--- src/rtl/mult_share_arb_pkg.sv ---
// Shared types and defaults for the multiplier-sharing arbiter.
// State encoding, default widths and watchdog counter sizing.
package mult_pkg;

  typedef enum logic [1:0] {
    ST_IDLE  = 2'd0,
    ST_ISSUE = 2'd1,
    ST_RUN   = 2'd2
  } arb_state_e;

  localparam int M_BITS_DEF  = 12;
  localparam int N_BITS_DEF  = 8;
  localparam int NREQ_DEF    = 4;
  localparam int TIMEOUT_DEF = 64;

  function automatic int cnt_width(input int limit);
    return (limit < 2) ? 1 : $clog2(limit + 1);
  endfunction

  localparam int TO_CNT_W = cnt_width(TIMEOUT_DEF);

endpackage

--- src/rtl/mult_share_arb_if.sv ---
// Bus between the arbiter (master) and the shared multiplier (slave).
interface mult_share_arb_if
  import mult_pkg::*;
#(
  parameter int M_BITS = M_BITS_DEF,
  parameter int N_BITS = N_BITS_DEF
) ();

  logic [M_BITS-1:0]        m_mpd;
  logic [N_BITS-1:0]        m_mpr;
  logic                     m_start;
  logic                     m_busy;
  logic [M_BITS+N_BITS-1:0] m_answer;

  modport master (
    output m_mpd, m_mpr, m_start,
    input  m_busy, m_answer
  );

  modport slave (
    input  m_mpd, m_mpr, m_start,
    output m_busy, m_answer
  );

endinterface

--- src/rtl/mult_share_arb_rr_pick.sv ---
// Combinational rotating-priority picker: first set request at or after ptr,
// wrapping modulo NREQ; returns one-hot, index and a valid flag.
module mult_rr_pick #(
  parameter int NREQ  = 4,
  parameter int IDX_W = 2
) (
  input  logic [NREQ-1:0]  req,
  input  logic [IDX_W-1:0] ptr,
  output logic [NREQ-1:0]  onehot,
  output logic [IDX_W-1:0] idx,
  output logic             valid
);

  logic [IDX_W-1:0] pos_s;

  // Scan from ptr upward; the first hit wins and later hits are masked.
  always_comb begin
    onehot = '0;
    idx    = '0;
    valid  = 1'b0;
    pos_s  = '0;
    for (int k = 0; k < NREQ; k++) begin
      pos_s = IDX_W'((int'(ptr) + k) % NREQ);
      if (!valid && req[pos_s]) begin
        valid         = 1'b1;
        idx           = pos_s;
        onehot[pos_s] = 1'b1;
      end else begin
        valid = valid;
      end
    end
  end

endmodule

--- src/rtl/mult_share_arb.sv ---
// Round-robin sequencer sharing one multiplier among NREQ requesters.
// Optional watchdog on ISSUE/RUN enabled by defining MULT_ARB_TIMEOUT_EN.
module mult_share_arb
  import mult_pkg::*;
#(
  parameter int M_BITS  = M_BITS_DEF,
  parameter int N_BITS  = N_BITS_DEF,
  parameter int NREQ    = NREQ_DEF,
  parameter int TIMEOUT = TIMEOUT_DEF
) (
  input  logic                     clk,
  input  logic                     rst,
  input  logic [NREQ-1:0]          req,
  input  logic [NREQ*M_BITS-1:0]   req_mpd,
  input  logic [NREQ*N_BITS-1:0]   req_mpr,
  output logic [NREQ-1:0]          gnt,
  output logic [NREQ-1:0]          done,
  output logic [M_BITS+N_BITS-1:0] result,
  output logic                     arb_busy,
  output logic                     err_timeout,
  mult_share_arb_if.master         mbus
);

  localparam int IDX_W = (NREQ > 1) ? $clog2(NREQ) : 1;
  localparam int R_W   = M_BITS + N_BITS;

  if (NREQ < 2)    begin : g_bad_nreq    $error("NREQ must be at least 2");    end
  if (TIMEOUT < 1) begin : g_bad_timeout $error("TIMEOUT must be at least 1"); end

  arb_state_e       state_r, state_s;
  logic [IDX_W-1:0] ptr_r, idx_r, pick_idx_s, next_ptr_s;
  logic [NREQ-1:0]  pick_oh_s, idx_oh_s;
  logic             pick_vld_s;
  logic             grant_s, complete_s, abort_s;

  logic [NREQ-1:0]   gnt_r, gnt_s, done_r, done_s;
  logic [R_W-1:0]    result_r, result_s;
  logic [M_BITS-1:0] mpd_r;
  logic [N_BITS-1:0] mpr_r;
  logic              start_r, start_s, busy_r, busy_s, err_r, err_s;

  mult_rr_pick #(.NREQ(NREQ), .IDX_W(IDX_W)) u_pick (
    .req    (req),
    .ptr    (ptr_r),
    .onehot (pick_oh_s),
    .idx    (pick_idx_s),
    .valid  (pick_vld_s)
  );

  // A busy multiplier (e.g. still finishing work discarded by reset) blocks new grants.
  assign grant_s    = (state_r == ST_IDLE) && pick_vld_s && !mbus.m_busy;
  assign complete_s = (state_r == ST_RUN) && !mbus.m_busy && !abort_s;
  assign idx_oh_s   = {{(NREQ-1){1'b0}}, 1'b1} << idx_r;

`ifdef MULT_ARB_TIMEOUT_EN
  localparam int CNT_W = cnt_width(TIMEOUT);
  logic [CNT_W-1:0] wd_cnt_r;

  // Watchdog: restarts on every state change, counts while ISSUE/RUN persists.
  always_ff @(posedge clk) begin
    if (rst) begin
      wd_cnt_r <= '0;
    end else if (state_s != state_r) begin
      wd_cnt_r <= '0;
    end else if (state_r != ST_IDLE) begin
      wd_cnt_r <= wd_cnt_r + CNT_W'(1);
    end else begin
      wd_cnt_r <= '0;
    end
  end

  assign abort_s = (state_r != ST_IDLE) && (wd_cnt_r == CNT_W'(TIMEOUT - 1));
`else
  assign abort_s = 1'b0;
`endif

  // FSM state register.
  always_ff @(posedge clk) begin
    if (rst) begin
      state_r <= ST_IDLE;
    end else begin
      state_r <= state_s;
    end
  end

  // FSM next-state logic.
  always_comb begin
    state_s = state_r;
    case (state_r)
      ST_IDLE: begin
        if (grant_s) state_s = ST_ISSUE;
        else         state_s = ST_IDLE;
      end
      ST_ISSUE: begin
        if (abort_s)           state_s = ST_IDLE;
        else if (mbus.m_busy)  state_s = ST_RUN;
        else                   state_s = ST_ISSUE;
      end
      ST_RUN: begin
        if (abort_s)           state_s = ST_IDLE;
        else if (!mbus.m_busy) state_s = ST_IDLE;
        else                   state_s = ST_RUN;
      end
      default: state_s = ST_IDLE;
    endcase
  end

  // FSM output logic: next values of the registered outputs.
  always_comb begin
    gnt_s      = '0;
    done_s     = '0;
    result_s   = result_r;
    err_s      = abort_s;
    start_s    = (state_s == ST_ISSUE);
    busy_s     = (state_s != ST_IDLE);
    next_ptr_s = ptr_r;
    if (grant_s) gnt_s = pick_oh_s;
    else         gnt_s = '0;
    if (complete_s || abort_s) begin
      done_s = idx_oh_s;
      if (idx_r == IDX_W'(NREQ - 1)) next_ptr_s = '0;
      else                            next_ptr_s = idx_r + IDX_W'(1);
    end else begin
      done_s = '0;
    end
    if (abort_s)         result_s = '0;
    else if (complete_s) result_s = mbus.m_answer;
    else                 result_s = result_r;
  end

  // Output, operand and pointer registers.
  always_ff @(posedge clk) begin
    if (rst) begin
      gnt_r    <= '0;
      done_r   <= '0;
      result_r <= '0;
      mpd_r    <= '0;
      mpr_r    <= '0;
      start_r  <= 1'b0;
      busy_r   <= 1'b0;
      err_r    <= 1'b0;
      idx_r    <= '0;
      ptr_r    <= '0;
    end else begin
      gnt_r    <= gnt_s;
      done_r   <= done_s;
      result_r <= result_s;
      start_r  <= start_s;
      busy_r   <= busy_s;
      err_r    <= err_s;
      ptr_r    <= next_ptr_s;
      if (grant_s) begin
        mpd_r <= req_mpd[int'(pick_idx_s)*M_BITS +: M_BITS];
        mpr_r <= req_mpr[int'(pick_idx_s)*N_BITS +: N_BITS];
        idx_r <= pick_idx_s;
      end
    end
  end

  assign gnt          = gnt_r;
  assign done         = done_r;
  assign result       = result_r;
  assign arb_busy     = busy_r;
  assign err_timeout  = err_r;
  assign mbus.m_mpd   = mpd_r;
  assign mbus.m_mpr   = mpr_r;
  assign mbus.m_start = start_r;

endmodule

--- src/flat_wrapper.sv ---
// flat-port wrapper written by rule: the top's interface ports become plain ports
module mult_share_arb_flat import mult_pkg::*;
#(
  parameter int M_BITS  = M_BITS_DEF,
  parameter int N_BITS  = N_BITS_DEF,
  parameter int NREQ    = NREQ_DEF,
  parameter int TIMEOUT = TIMEOUT_DEF
)
  (clk, rst, req, req_mpd, req_mpr, gnt, done, result, arb_busy, err_timeout, mbus_m_mpd, mbus_m_mpr, mbus_m_start, mbus_m_busy, mbus_m_answer);
  mult_share_arb_if #(.M_BITS(M_BITS), .N_BITS(N_BITS)) mbus_i ();
  input  logic clk;
  input  logic rst;
  input  logic [NREQ-1:0] req;
  input  logic [NREQ*M_BITS-1:0] req_mpd;
  input  logic [NREQ*N_BITS-1:0] req_mpr;
  output logic [NREQ-1:0] gnt;
  output logic [NREQ-1:0] done;
  output logic [M_BITS+N_BITS-1:0] result;
  output logic arb_busy;
  output logic err_timeout;
  output wire logic [$bits(mbus_i.m_mpd)-1:0] mbus_m_mpd;
  output wire logic [$bits(mbus_i.m_mpr)-1:0] mbus_m_mpr;
  output wire logic [$bits(mbus_i.m_start)-1:0] mbus_m_start;
  input wire logic [$bits(mbus_i.m_busy)-1:0] mbus_m_busy;
  input wire logic [$bits(mbus_i.m_answer)-1:0] mbus_m_answer;
  assign mbus_m_mpd = mbus_i.m_mpd;
  assign mbus_m_mpr = mbus_i.m_mpr;
  assign mbus_m_start = mbus_i.m_start;
  assign mbus_i.m_busy = mbus_m_busy;
  assign mbus_i.m_answer = mbus_m_answer;
  mult_share_arb #(.M_BITS(M_BITS), .N_BITS(N_BITS), .NREQ(NREQ), .TIMEOUT(TIMEOUT)) u_core (.clk(clk), .rst(rst), .req(req), .req_mpd(req_mpd), .req_mpr(req_mpr), .gnt(gnt), .done(done), .result(result), .arb_busy(arb_busy), .err_timeout(err_timeout), .mbus(mbus_i));
endmodule
--- config.mk ---
export PLATFORM = ihp-sg13g2
export DESIGN_NAME = mult_share_arb_flat
export DESIGN_NICKNAME = d
export VERILOG_FILES = /design/src/rtl/mult_share_arb_pkg.sv /design/src/rtl/mult_share_arb_if.sv /design/src/rtl/mult_share_arb_rr_pick.sv /design/src/rtl/mult_share_arb.sv /design/src/flat_wrapper.sv
export SDC_FILE = /design/constraint.sdc
export NUM_CORES = 1
export LEC_CHECK = 0
export BUFFER_PORTS_ARGS = -buffer_cell sg13g2_buf_2
export CAP_MARGIN = 20
export CELL_PAD_IN_SITES_DETAIL_PLACEMENT = 2
export CELL_PAD_IN_SITES_GLOBAL_PLACEMENT = 2
export CORE_MARGIN = 20
export CORE_UTILIZATION = 28
export CTS_CLUSTER_SIZE = 5
export DETAILED_ROUTE_END_ITERATION = 10
export PLACE_DENSITY_LB_ADDON = 0.25
export REMOVE_ABC_BUFFERS = 1
export SKIP_CTS_REPAIR_TIMING = 1
export SLEW_MARGIN = 20
export SYNTH_ARGS = -nofsm -noshare
export SYNTH_HDL_FRONTEND = slang
export SYNTH_SLANG_ARGS = --single-unit
--- constraint.sdc ---
create_clock -name clk -period 1.1 [get_ports clk]
set_input_delay 0.165 -clock clk [delete_from_list [all_inputs] [get_ports clk]]
set_output_delay 0.165 -clock clk [all_outputs]
set_load 0.02 [all_outputs]
-- After elaboration in Yosys (flattened, before gate mapping)
Cells that the tools add are included.
- logic and storage cells: 86
- register bits after elaboration: 56
- output and inout port bits: 51
- $add $sub $neg: 4
- order comparisons: 8
- bitwise operators: 5
- shift-type cells: 3
- multiplexer cells: 33
- eq/ne operators: 4
- $mul: 1
- reduce and logical (&&, ||, !) cells: 18
- operator list (cell ; count):
    variable part select 48 x 32 -> 12 bit ; 1
    variable part select 32 x 6 -> 8 bit ; 1
    two-way mux 4 bit ; 4
    two-way mux 2 bit ; 7
    two-way mux 1 bit ; 13
    < comparator 2 x 3 -> 1 bit (second input constant) ; 4
    OR 4 bit ; 3
    logical AND 1 bit ; 10
    binary-select mux 1 bit (select 2 bit) ; 4
    demux 1 bit (select 2 bit) ; 4
    >= comparator 2 x 1 -> 1 bit (second input constant) ; 4
    one-hot mux 2 bit (3 select lines) ; 1
    adder 2 x 1 -> 2 bit (second input constant) ; 2
    adder 2 bit (second input constant) ; 2
    == test 2 x 1 -> 1 bit (second input constant) ; 2
    == test 2 bit (second input constant) ; 2
    zero test 1 bit ; 4
    multiplier 2 x 2 -> 4 bit (second input constant) ; 1
    OR reduction 2 bit ; 2
    << shifter 1 x 2 -> 4 bit (first input constant) ; 1
    zero test 2 bit ; 1
    NOT 1 bit ; 2
    nonzero test 2 bit ; 1

-- Logic depth before layout (Yosys ltp)
Gate-level depths: netlist (run 1).
- depth after elaboration: 17
- gate-level depth with buffers: 8
- depth with buffers taken out: 5

-- Cells and area by module
Synthesis (run 1) repeated with hierarchy kept, for this count alone.
- cells, all modules: 281
- area, all modules: 5341.6 sq um
- modules (own cells, without submodules) (module ; sequential area each (sq um) ; area an instance (sq um) ; instances ; cells each):
    mult_share_arb ; 2694.4 ; 5038.6 ; 1 ; 250
    mult_rr_pick ; 0.0 ; 303.0 ; 1 ; 31

-- Worst setup path after synthesis (run 1)
No wires, ideal clock.
- kind: input port to flip-flop
- start: in req[0]
- end: reg u_core.mpd_r[0], in the netlist u_core.mbus.m_mpd[0]
- stages on the path: 8
- arrival: 1.052 ns
- path buffers: 3
- library setup time: 0.119 ns
- required time: 0.981 ns
- slack: -0.071 ns
- cells stage by stage: buf_8 nor2b_2 or4_1 buf_2 nand2_2 buf_4 mux2_1 a21o_1
- word-level cells in the longest chain between the ends: 14
- elaborated cells on any way between the ends: 26
- those cells by class: mul (1); shift (1); mux (16); reduce/logical (8)
- RTL lines (element ; RTL line ; RTL):
    start, declared ; flat_wrapper.sv:13 ; input logic [NREQ-1:0] req;
    binary-select mux 1 bit (select 2 bit) ; mult_share_arb_rr_pick.sv:24 ; if (!valid && req[pos_s]) begin
    two-way mux 1 bit (implied by the code) ; mult_share_arb_rr_pick.sv:24 ;
    two-way mux 1 bit ; mult_share_arb_rr_pick.sv:24 ;
    zero test 1 bit ; mult_share_arb_rr_pick.sv:24 ;
    logical AND 1 bit ; mult_share_arb_rr_pick.sv:24 ;
    two-way mux 1 bit ; mult_share_arb_rr_pick.sv:24 ;
    zero test 1 bit ; mult_share_arb_rr_pick.sv:24 ;
    logical AND 1 bit ; mult_share_arb_rr_pick.sv:24 ;
    two-way mux 1 bit ; mult_share_arb_rr_pick.sv:24 ;
    zero test 1 bit ; mult_share_arb_rr_pick.sv:24 ;
    logical AND 1 bit ; mult_share_arb_rr_pick.sv:24 ;
    two-way mux 2 bit / two-way mux 1 bit (equally long branches) ; mult_share_arb_rr_pick.sv:24 ;
    multiplier 2 x 2 -> 4 bit / logical AND 1 bit (equally long branches) ; mult_share_arb.sv:153, mult_share_arb.sv:51 ;
    variable part select 48 x 32 -> 12 bit / logical AND 1 bit (equally long branches) ; mult_share_arb.sv:153, mult_share_arb.sv:51 ;
    end signal, assigned ; mult_share_arb.sv:153 ; mpd_r <= req_mpd[int'(pick_idx_s)*M_BITS +: M_BITS];
    end, declared ; mult_share_arb.sv:38 ; logic [M_BITS-1:0] mpd_r;
Parallel ways exist; a longest one is shown, timed or not. The select of a mux whose other input is x is not followed.
A chain may end at the register's enable or synchronous reset.

-- Worst setup path in the final report (run 1)
- start: in req[3]
- end: reg u_core.mpd_r[5], in the netlist u_core.mbus.m_mpd[5]
Same word-level chain as after synthesis.

==> results.md, run 1 <==
* Num CTS Buffers at 9
* GRT overflow at 0
* #FFs+latches synth at 55
* Synth Warn # at 1
* Worst setup path class: primary input to flip-flop
* Die height at 193 um
* Setup-failing EPs final at 20
* Std-Cell Rows at 39
* Critical R2R Capture: u_core.mbus.m_mpd[5]$_SDFFE_PP0P_
* LEAKAGE at roughly 860 nW
* Wl on Metal2 at 13100 um
* Wire length on Metal3 at 8680 um
* Root Buffer Master: buf_8
* Violated checks: negative setup slack
* Initial Utilization at 0.292
* Max H-tree Level at 3
* Simple-gate portion of the synthesized area at 0.257
* Slowest stage delay, CP at 270 ps
* Combinational share of power at 0.179
* Switch Pwr at 986 uW
* Fin. Hold Viols at 0
* Clock Latency Late Sink at 180 ps
* First-pass DRT Iterations at 4
* DPL Wire Length at 18200 um
* Skew final at 3.10 ps
* Setup TNS at -2030 ps
* Pre-CTS WS at -357 ps
* First-pass GRT wire length at between 30000 and 40000 um
* Initial antenna violation count at 0
* Largest net degree at the start of global routing at 9
* Fraction of layout cells with a size suffix above 1 at 0.340
* Placed inst area at 8670 sq um
* Largest family of logic cells by synthesized area: simple AND/OR/NAND/NOR gates
* Worst Tran Pin Value at 228 ps
* Port Buf Inserts at 156
* Status: complete, but fails checks
* Post-DR wirelength/cell at 31.7 um
* Fill cells at 1567
* XOR/XNOR Fraction of Synth Area at 0.00441
* Die width at 193 um
* Hold Startpoint: mbus_m_answer[3]
* Final core occ at 0.416
* DR iter-0 viols at 195
* CTS tree: built
* Fin crit period at 1260 ps
* Core Region at 22600 sq um
* Clock-pin slew of the registers on the worst-case setup and hold paths at ~30 ps
* Worst R2R Path Depth at 10
* Ports at 158
* Power per Cell Area at 517 nW/um^2
* Vias in the first global route at 4222
* ANT cells at 0
* Max Clk Rate at 0.793 GHz
* Via count at between 3000 and 4000
* RSZ-0062 raised after global routing: yes
* Worst hold endpoint: u_core.result[3]$_SDFFE_PP0P_
* Tcrit/Tclk final at 1.15
* Post-synthesis cell count at 417
* Distinct cells, synth at 36
* Clock Tree Buf Depth at 2
* Fin nets at 810
* Mux cell area share after synthesis at 0.0607
* Finished Cell Area at 9380 sq um
* Clock Power Share at 0.234
* Sequential cell area fraction in the yosys report at 0.409
* Register area at 2700 sq um
* Post-DRT Antenna Nets at 0
* Area grow syn2layout at 42.6%
* Top cells by area, synth: dfrbpq_1 41%, nand2_1 9.2%, mux2_1 6.1%
* CP Capture Type: flip-flop
* Worst VDD drop at 14800 uV
* Seq pwr share at 0.587
* Mean Syn Cell Area at 15.8 sq um
* CP Cell Sequence: buf_2 -> or4_1 -> a21oi_2 -> buf_8 -> buf_16 -> buf_16 -> buf_1 -> buf_1 -> nand2_1 -> a22oi_1 -> a21o_1
* Hold Path Depth at 3
* Num tapcells at 0
* P_int at 3.87 mW
* Footprint of the multi-input gates at 3240 sq um
* Mapped Area at 6580 sq um
* Largest area contributor in the netlist: dfrbpq_1
* Net Sw Frac at 0.203
* Final Wtd Congestion at just under 0.6
* Compound-Gate Fraction of Synth Area at 0.163
* Metal4 WL post-DR at 419 um
* Origin of the critical flop-to-flop path: u_core.state_r[0]$_SDFF_PP0_
* Vias per cell at between 5 and 6
* Hold Crit Class: primary input to flip-flop
* Slew headroom at 0.909
* Max Cap Viol at 0
* Final setup margin at -160 ps
* Sum of buffers and inverters on the critical path at 6
* DRC Markers at 0
* Total Wirelength at 22200 um
* Max Slew Vio Count at 0
* Crit path max fanout at 7
* Worst path required time at 1160 ps
* GRT Total Usage at 0.0769
* CP max-delay cell: or4_1
* Max-fanout violation count at 0
* CP delay by family, top: buffers and inverters
* Critical Path AT at 1320 ps
* Post-synth top area share at 0.409
* CP startpoint kind: primary input
* Clk sinks at 55
* Total die area at about 37000 sq um
* Worst reg-to-reg setup slack at -120 ps
[metrics by stage]
stage                     std cells  hold WS (ps)  total power, mW
after floorplan                 421           218             3.21
after global placement          673           286             3.62
after detailed placement        674           294             3.65
after CTS                       684           143             4.81
after global routing            702           134             5.05
final                           702           156             4.85
[worst max-delay path by stage]
stage	from	slack, ps	depth (start not counted)	endpoint
final	req[3]	-160	11	u_core.mbus.m_mpd[5]$_SDFFE_PP0P_
after global routing	u_core.state_r[0]$_SDFF_PP0_	-230	8	u_core.mbus.m_mpd[0]$_SDFFE_PP0P_
after CTS	u_core.state_r[1]$_SDFF_PP0_	-290	8	u_core.mbus.m_mpd[5]$_SDFFE_PP0P_
after detailed placement	req[3]	-360	9	u_core.mbus.m_mpd[0]$_SDFFE_PP0P_
after global placement	req[2]	-160	8	u_core.mbus.m_mpd[1]$_SDFFE_PP0P_
after floorplan	u_core.ptr_r[1]$_SDFFE_PP0P_	-790	5	u_core.mbus.m_mpd[0]$_SDFFE_PP0P_
[layout by cell type (no fill, tap or decap), drive strengths merged]
master,instances
nor4,25
xor2,1
buf,280
tiehi,55
nor2,14
mux2,22
or3,1
and2,1
or2,3
o21ai,4
a21o,21
tielo,1
nand2,84
nor2b,7
and4,1
dfrbpq,55
a21oi,24
nor3,5
xnor2,1
a221oi,22
and3,20
a22oi,21
or4,3
inv,9
nand2b,1
nand3,21
[synthesized netlist by cell type (all sizes together)]
library cell and count:
tiehi 1, dfrbpq 55, and3 20, and4 1
buf 50, or2 3, or3 1, nor3 5
inv 8, mux2 22, nand3 21, nor4 25
nand2 84, a21oi 24, nor2 14, and2 1
xor2 1, o21ai 4, a21o 21, or4 3
nor2b 7, xnor2 1, a22oi 21, a221oi 22
tielo 1, nand2b 1
[registers in the layout, summed over array words and instances, names as in the netlist]
| signal | cells |
|---|---|
| u_core.mbus.m_mpd | 12 |
| u_core.gnt | 4 |
| u_core.mbus.m_mpr | 8 |
| u_core.idx_r | 2 |
| u_core.state_r | 2 |
| u_core.ptr_r | 2 |
| u_core.done | 4 |
| u_core.arb_busy | 1 |
| u_core.result | 20 |
[cells by family after synthesis]
family                 after synthesis
other                                2
AND/OR/NAND/NOR                    186
multiplexers                        22
XOR/XNOR                             2
AO/OA/AOI/OAI                       92
buffers and inverters               58
flip-flops                          55
[worst reg2reg max path, stage by stage, from the launching register on]
cell,delay (ps)
dfrbpq_2,180
nor3_2,150
a21oi_2,130
buf_8,110
buf_16,70
buf_16,70
buf_1,80
buf_1,80
nand2_1,40
a22oi_1,70
a21o_1,120
[power by group through the flow]
stage                     logic (mW)  clock network [mW]  registers [mW]
after detailed placement       0.776                   0            2.87
final                          0.869                1.14            2.85
after floorplan                0.300                   0            2.91
after global placement         0.752                   0            2.87
after global routing           0.940                1.26            2.85
after CTS                      0.780                1.18            2.84
[layer usage]
metal,GRT usage,vias up,share of wire
Metal5,0,-,0
Metal4,0,0,0.019
Metal3,0.110,68,0.39
Metal2,0.209,1835,0.59
Metal1,-,2053,-
[area by class of cell]
| class | instances | share of cell area |
|---|---|---|
| tie cells | 56 | 0.0433 |
| inverters | 8 | 0.00522 |
| clock inverters | 1 | 0.000580 |
| flip-flops and latches | 55 | 0.288 |
| clock buffers | 9 | 0.0226 |
| multi-input cells | 302 | 0.345 |
| repair buffers | 271 | 0.295 |
No activity file was read; power rests on OpenSTA's default activity.
==> run 2: changes to the inputs <==
- ABC_AREA: unset -> 0
- GPL_ROUTABILITY_DRIVEN: unset -> 0
- PLACE_DENSITY_LB_ADDON: 0.25 -> 0.1
==> run 2 against run 1 <==
- the run still ends with negative setup slack unresolved
- sequential power about the same
- hold slack worse by 6.1 ps
- utilization fell by 0.72 points
- via count fell by 2.0%
- routed wire length down 1.5%
- critical path depth fell by 4
- die area stayed put
- global-route usage barely moved
- clock skew is 1.7 ps higher
- clock-buffer cell count unchanged
==> results.md, run 2 (synthesized netlist as in run 1, its figures left out) <==
* Status: complete, but fails checks
* Violated checks: negative setup slack
* Hold Startpoint: mbus_m_answer[3]
* Core Region at 22600 sq um (unchanged)
* CP startpoint kind: flip-flop
* DR iter-0 viols at 201 (+3.1%)
* Via count at 3876 (-2.0%)
* CP Capture Type: flip-flop
* Slew headroom at 0.914 (+0.00549)
* Power, Total at 4.83 mW (-0.44%)
* First-pass GRT wire length at 31800 um (-0.34%)
* ANT cells at 0 (unchanged)
* Power per Cell Area at 524 nW/um^2 (+1.3%)
* GRT Total Usage at 0.0769 (about the same)
* Post-DR wirelength/cell at 31.8 um (+0.36%)
* Num tapcells at 0 (unchanged)
* Max Clk Rate at 0.851 GHz (+7.2%)
* Commonest non-fill, non-tap cell in the layout: buf_2
* Initial antenna violation count at 0 (unchanged)
* Post-DRT Antenna Nets at 0 (unchanged)
* Port Buf Inserts at 156 (unchanged)
* Max H-tree Level at 3 (unchanged)
* Final core occ at 0.408 (-0.00723)
* Max Slew Vio Count at 0 (unchanged)
* Worst setup path class: flip-flop to flip-flop
* Max reg flops at 20 (unchanged)
* Die height at 193 um (unchanged)
* Placed inst area at 8720 sq um (+0.54%)
* Clock-pin slew of the registers on the worst-case setup and hold paths at 40 ps (about the same)
* Initial Utilization at 0.292 (unchanged)
* Vias in the first global route at 4217 (-0.12%)
* Commonest non-fill, non-tap cells in the layout: 175 x buf_2, 83 x nand2_1, 57 x buf_1, 55 x tiehi, 51 x dfrbpq_1
* Origin of the critical flop-to-flop path: u_core.state_r[0]$_SDFF_PP0_
* Clock Tree Buf Depth at 2 (unchanged)
* DPL Wire Length at 17800 um (-1.8%)
* Ports at 158 (unchanged)
* Final setup margin at -75.1 ps (+85.2 ps)
* Slowest stage delay, CP at 190 ps (-80 ps)
* Area grow syn2layout at 40.1%
* Fraction of layout cells with a size suffix above 1 at 0.345 (+0.00497)
* GRT overflow at 0 (unchanged)
* Crit path max fanout at 8 (+1)
* Fin nets at 797 (-1.6%)
* Root Buffer Master: buf_8
* Fin crit period at 1180 ps (-85.2 ps)
* CP Cell Sequence: nor3_2 -> a21oi_2 -> buf_8 -> buf_16 -> a221oi_1 -> a22oi_1 -> a21o_1
* Skew final at 4.80 ps (+1.70 ps)
* Clk sinks at 55 (unchanged)
* Worst Tran Pin Value at 215 ps (-13.8 ps)
* DRC Markers at 0 (unchanged)
* Finished Cell Area at 9220 sq um (-1.7%)
* Worst path required time at 1170 ps (about the same)
* RSZ-0062 raised after global routing: yes
* Die width at 193 um (unchanged)
* Worst VDD drop at 16500 uV (+12%)
* Std-Cell Rows at 39 (unchanged)
* Num CTS Buffers at 9 (unchanged)
* LEAKAGE at 864 nW (+0.15%)
* Total die area at 37400 sq um (unchanged)
* Max-fanout violation count at 0 (unchanged)
* Largest net degree at the start of global routing at 9 (unchanged)
* Total Wirelength at 21900 um (-1.5%)
* Max Cap Viol at 0 (unchanged)
* CTS tree: built
* Hold Crit Class: primary input to flip-flop
* Vias per cell at 5.63 (-0.17%)
* Clock Latency Late Sink at 190 ps (about the same)
* Setup-failing EPs final at 20 (unchanged)
* Worst Setup SP: u_core.state_r[0]$_SDFF_PP0_
* Fin. Hold Viols at 0 (unchanged)
* First-pass DRT Iterations at 4 (unchanged)
* Tcrit/Tclk final at 1.07 (-0.0774)
* Critical Path AT at 1250 ps (-70 ps)
* CP max-delay cell: dfrbpq_2
-- run 2: path summary, 6_finish.rpt --
kind                                                          end  slack (ps)  cells past startpoint
worst max register to register  u_core.mbus.m_mpd[3]$_SDFFE_PP0P_         -80                      7
worst min register to register      u_core.result[4]$_SDFFE_PP0P_         300                      2
worst max-delay path            u_core.mbus.m_mpd[3]$_SDFFE_PP0P_         -80                      7
worst min-delay path                u_core.result[3]$_SDFFE_PP0P_         150                      3
-- run 2: power by group --
part	switching (mW)	internal, mW	total [mW]
Sequential	0.0389	2.81	2.85
Clock	0.537	0.606	1.14
Combinational	0.407	0.433	0.840
Total	0.983	3.85	4.83
-- run 2: final cells by class --
type,instances,area [sq um]
timing repair buffer,258,2590
clock inverter,1,5.44
sequential,55,2700
tie,56,406
fill,1595,13400
inverter,8,47.2
clock buffer,9,212
multi-input combinational,302,3250
-- run 2: critical path: cells and delay by family (launching register included) --
family | cells | cell delay (ps)
flip-flops | 1 | 190
AO/OA/AOI/OAI | 4 | 510
AND/OR/NAND/NOR | 1 | 160
buffers and inverters | 2 | 210
-- run 2: routing by layer --
metal	track usage	vias to the layer above	wire length, um
Metal4	0	0	324
Metal5	0	-	0
Metal1	-	2029	-
Metal2	0.193	1791	12100
Metal3	0.123	56	9470
-- run 2: stage by stage --
stage          setup WS (ps)  cells  hold WS, ps  setup TNS [ps]
2_1_floorplan           -793    421          218          -16710
3_3_place_gp            -204    664          286           -3840
3_5_place_dp            -270    664          292           -5330
4_1_cts                 -265    674          134           -4850
5_1_grt                 -166    689          138           -2610
6_report               -75.1    689          150           -1050
==> run 3: changes to the inputs <==
- CTS_BUF_LIST: unset -> sg13g2_buf_16
==> run 3 against run 2 <==
- the run still ends with negative setup slack unresolved
- worst setup slack worse by 36 ps
- first-iteration DRC count grew 12%
- global-route usage is essentially flat
- non-clock buffer count is the same
- register-to-register slack got worse by 40 ps
- total power increased by 14%
- fmax is 3.0% lower
- critical path depth fell by 1
- utilization up 0.81 points
- clock-buffer cell count stayed put
- clock skew is 1.3 ps lower
- sequential power is essentially flat
==> results.md, run 3 (synthesized netlist as in run 1, its figures left out) <==
* Num CTS Buffers at 9 (unchanged)
* Root Buffer Master: buf_16
* Final setup margin at -111 ps (-35.7 ps)
* Vias per cell at 5.68 (+0.95%)
* Fraction of layout cells with a size suffix above 1 at 0.338 (-0.00726)
* Setup-failing EPs final at 20 (unchanged)
* Total Wirelength at 22000 um (+0.58%)
* Power per Cell Area at 586 nW/um^2 (+12%)
* Clock Tree Buf Depth at 2 (unchanged)
* Clock Latency Late Sink at 170 ps (-20 ps)
* Worst Tran Pin Value at 227 ps (+12.7 ps)
* CP Capture Type: flip-flop
* Setup TNS at -1740 ps (-684 ps)
* Hold Crit Class: primary input to flip-flop
* Std-Cell Rows at 39 (unchanged)
* Max Slew Vio Count at 0 (unchanged)
* Wire length on Metal3 at 9560 um (+0.99%)
* DR iter-0 viols at 225 (+12%)
* Worst VDD drop at 11400 uV (-31%)
* Clock-pin slew of the registers on the worst-case setup and hold paths at 20 ps (-20 ps)
* Fin nets at 797 (unchanged)
* Crit path max fanout at 8 (unchanged)
* Slew headroom at 0.909 (-0.00507)
* Status: complete, but fails checks
* Worst path required time at 1150 ps (-20 ps)
* Area grow syn2layout at 42.9%
* Clk sinks at 55 (unchanged)
* Largest net degree at the start of global routing at 9 (unchanged)
* Fin. Hold Viols at 0 (unchanged)
* Violated checks: negative setup slack
* Wl on Metal2 at 11900 um (-1.5%)
* Commonest non-fill, non-tap cell in the layout: buf_2
* Total die area at 37400 sq um (unchanged)
* Vias in the first global route at 4240 (+0.55%)
* Die width at 193 um (unchanged)
* Post-DR wirelength/cell at 32.0 um (+0.58%)
* Critical Path AT at 1260 ps (about the same)
* Worst setup path class: flip-flop to flip-flop
* Max H-tree Level at 3 (unchanged)
* Max Clk Rate at 0.826 GHz (-3.0%)
* Core Region at 22600 sq um (unchanged)
* Via count at 3913 (+0.95%)
* Max reg flops at 20 (unchanged)
* Ports at 158 (unchanged)
* CP startpoint kind: flip-flop
* DPL Wire Length at 17800 um (unchanged)
* RSZ-0062 raised after global routing: yes
* Highest routed layer: Metal4
* Commonest non-fill, non-tap cells in the layout: 173 x buf_2, 82 x nand2_1, 58 x buf_1, 55 x tiehi, 51 x dfrbpq_1
* Final core occ at 0.417 (+0.00812)
* ANT cells at 0 (unchanged)
* LEAKAGE at 859 nW (-0.59%)
* Metal4 WL post-DR at 532 um (+64%)
* Max-fanout violation count at 0 (unchanged)
* GRT overflow at 0 (unchanged)
* Post-DRT Antenna Nets at 0 (unchanged)
* Die height at 193 um (unchanged)
* GRT Total Usage at 0.0768 (-0.000106)
* Tcrit/Tclk final at 1.10 (+0.0325)
* Worst reg-to-reg setup slack at -110 ps (-40 ps)
* Port Buf Inserts at 156 (unchanged)
* Skew final at 3.52 ps (-1.28 ps)
* DRC Markers at 0 (unchanged)
* CTS tree: built
* First-pass GRT wire length at 31900 um (+0.14%)
* Max Cap Viol at 0 (unchanged)
* Initial Utilization at 0.292 (unchanged)
* First-pass DRT Iterations at 4 (unchanged)
* Fin crit period at 1210 ps (+35.7 ps)
* Num tapcells at 0 (unchanged)
* Initial antenna violation count at 0 (unchanged)
-- run 3: cell types whose count changed in the layout (fill, tap and decap cells not counted) --
cell,before,now
buf_8,26,18
nand2_2,1,2
buf_1,57,58
nor2b_1,1,2
buf_2,175,173
nand2_1,83,82
nor4_2,3,1
buf_16,2,11
nor2b_2,6,5
inv_2,2,0
nor4_1,22,24
inv_1,7,9
-- run 3: path summary, 6_finish.rpt --
path / to / start / cells past startpoint
worst max-delay path: u_core.mbus.m_mpr[4]$_SDFFE_PP0P_ / u_core.ptr_r[0]$_SDFFE_PP0P_ / 6
worst min-delay path: u_core.result[3]$_SDFFE_PP0P_ / mbus_m_answer[3] / 3
worst max register to register: u_core.mbus.m_mpr[4]$_SDFFE_PP0P_ / u_core.ptr_r[0]$_SDFFE_PP0P_ / 6
worst min register to register: u_core.result[4]$_SDFFE_PP0P_ / u_core.result[4]$_SDFFE_PP0P_ / 2
-- run 3: power by group --
part | internal (mW) | switching (mW)
clock network | 1.19 | 0.624
logic | 0.435 | 0.408
registers | 2.81 | 0.0385
-- run 3: cell type report --
cell class              instances  area [sq um]
fillers                      1580         13200
multi-input cells             302          3230
flip-flops and latches         55          2700
repair buffers                258          2610
clock buffers                   9           408
tie cells                      56           406
inverters                       8          43.5
clock inverters                 1          5.44
-- run 3: layer usage --
layer	track usage	up-vias
Metal5	0	-
Metal4	0.00120	0
Metal3	0.122	90
Metal2	0.192	1791
Metal1	-	2032
-- run 3: critical path: stages (launching register included) --
cell,delay [ps]
dfrbpq_2,220
inv_1,80
a221oi_1,250
or3_2,230
buf_8,120
a22oi_1,90
a21o_1,120
-- run 3: through the flow --
step                      setup WS (ps)  total power [mW]  instances  instance area, sq um  hold WS [ps]
after floorplan                    -793              3.21        421                  6340           218
after global placement             -204              3.65        664                  8720           286
after detailed placement           -270              3.67        664                  8720           292
after CTS                          -267              5.52        674                  9130           149
after global routing               -160              5.71        689                  9400           148
final                              -111              5.51        689                  9400           166
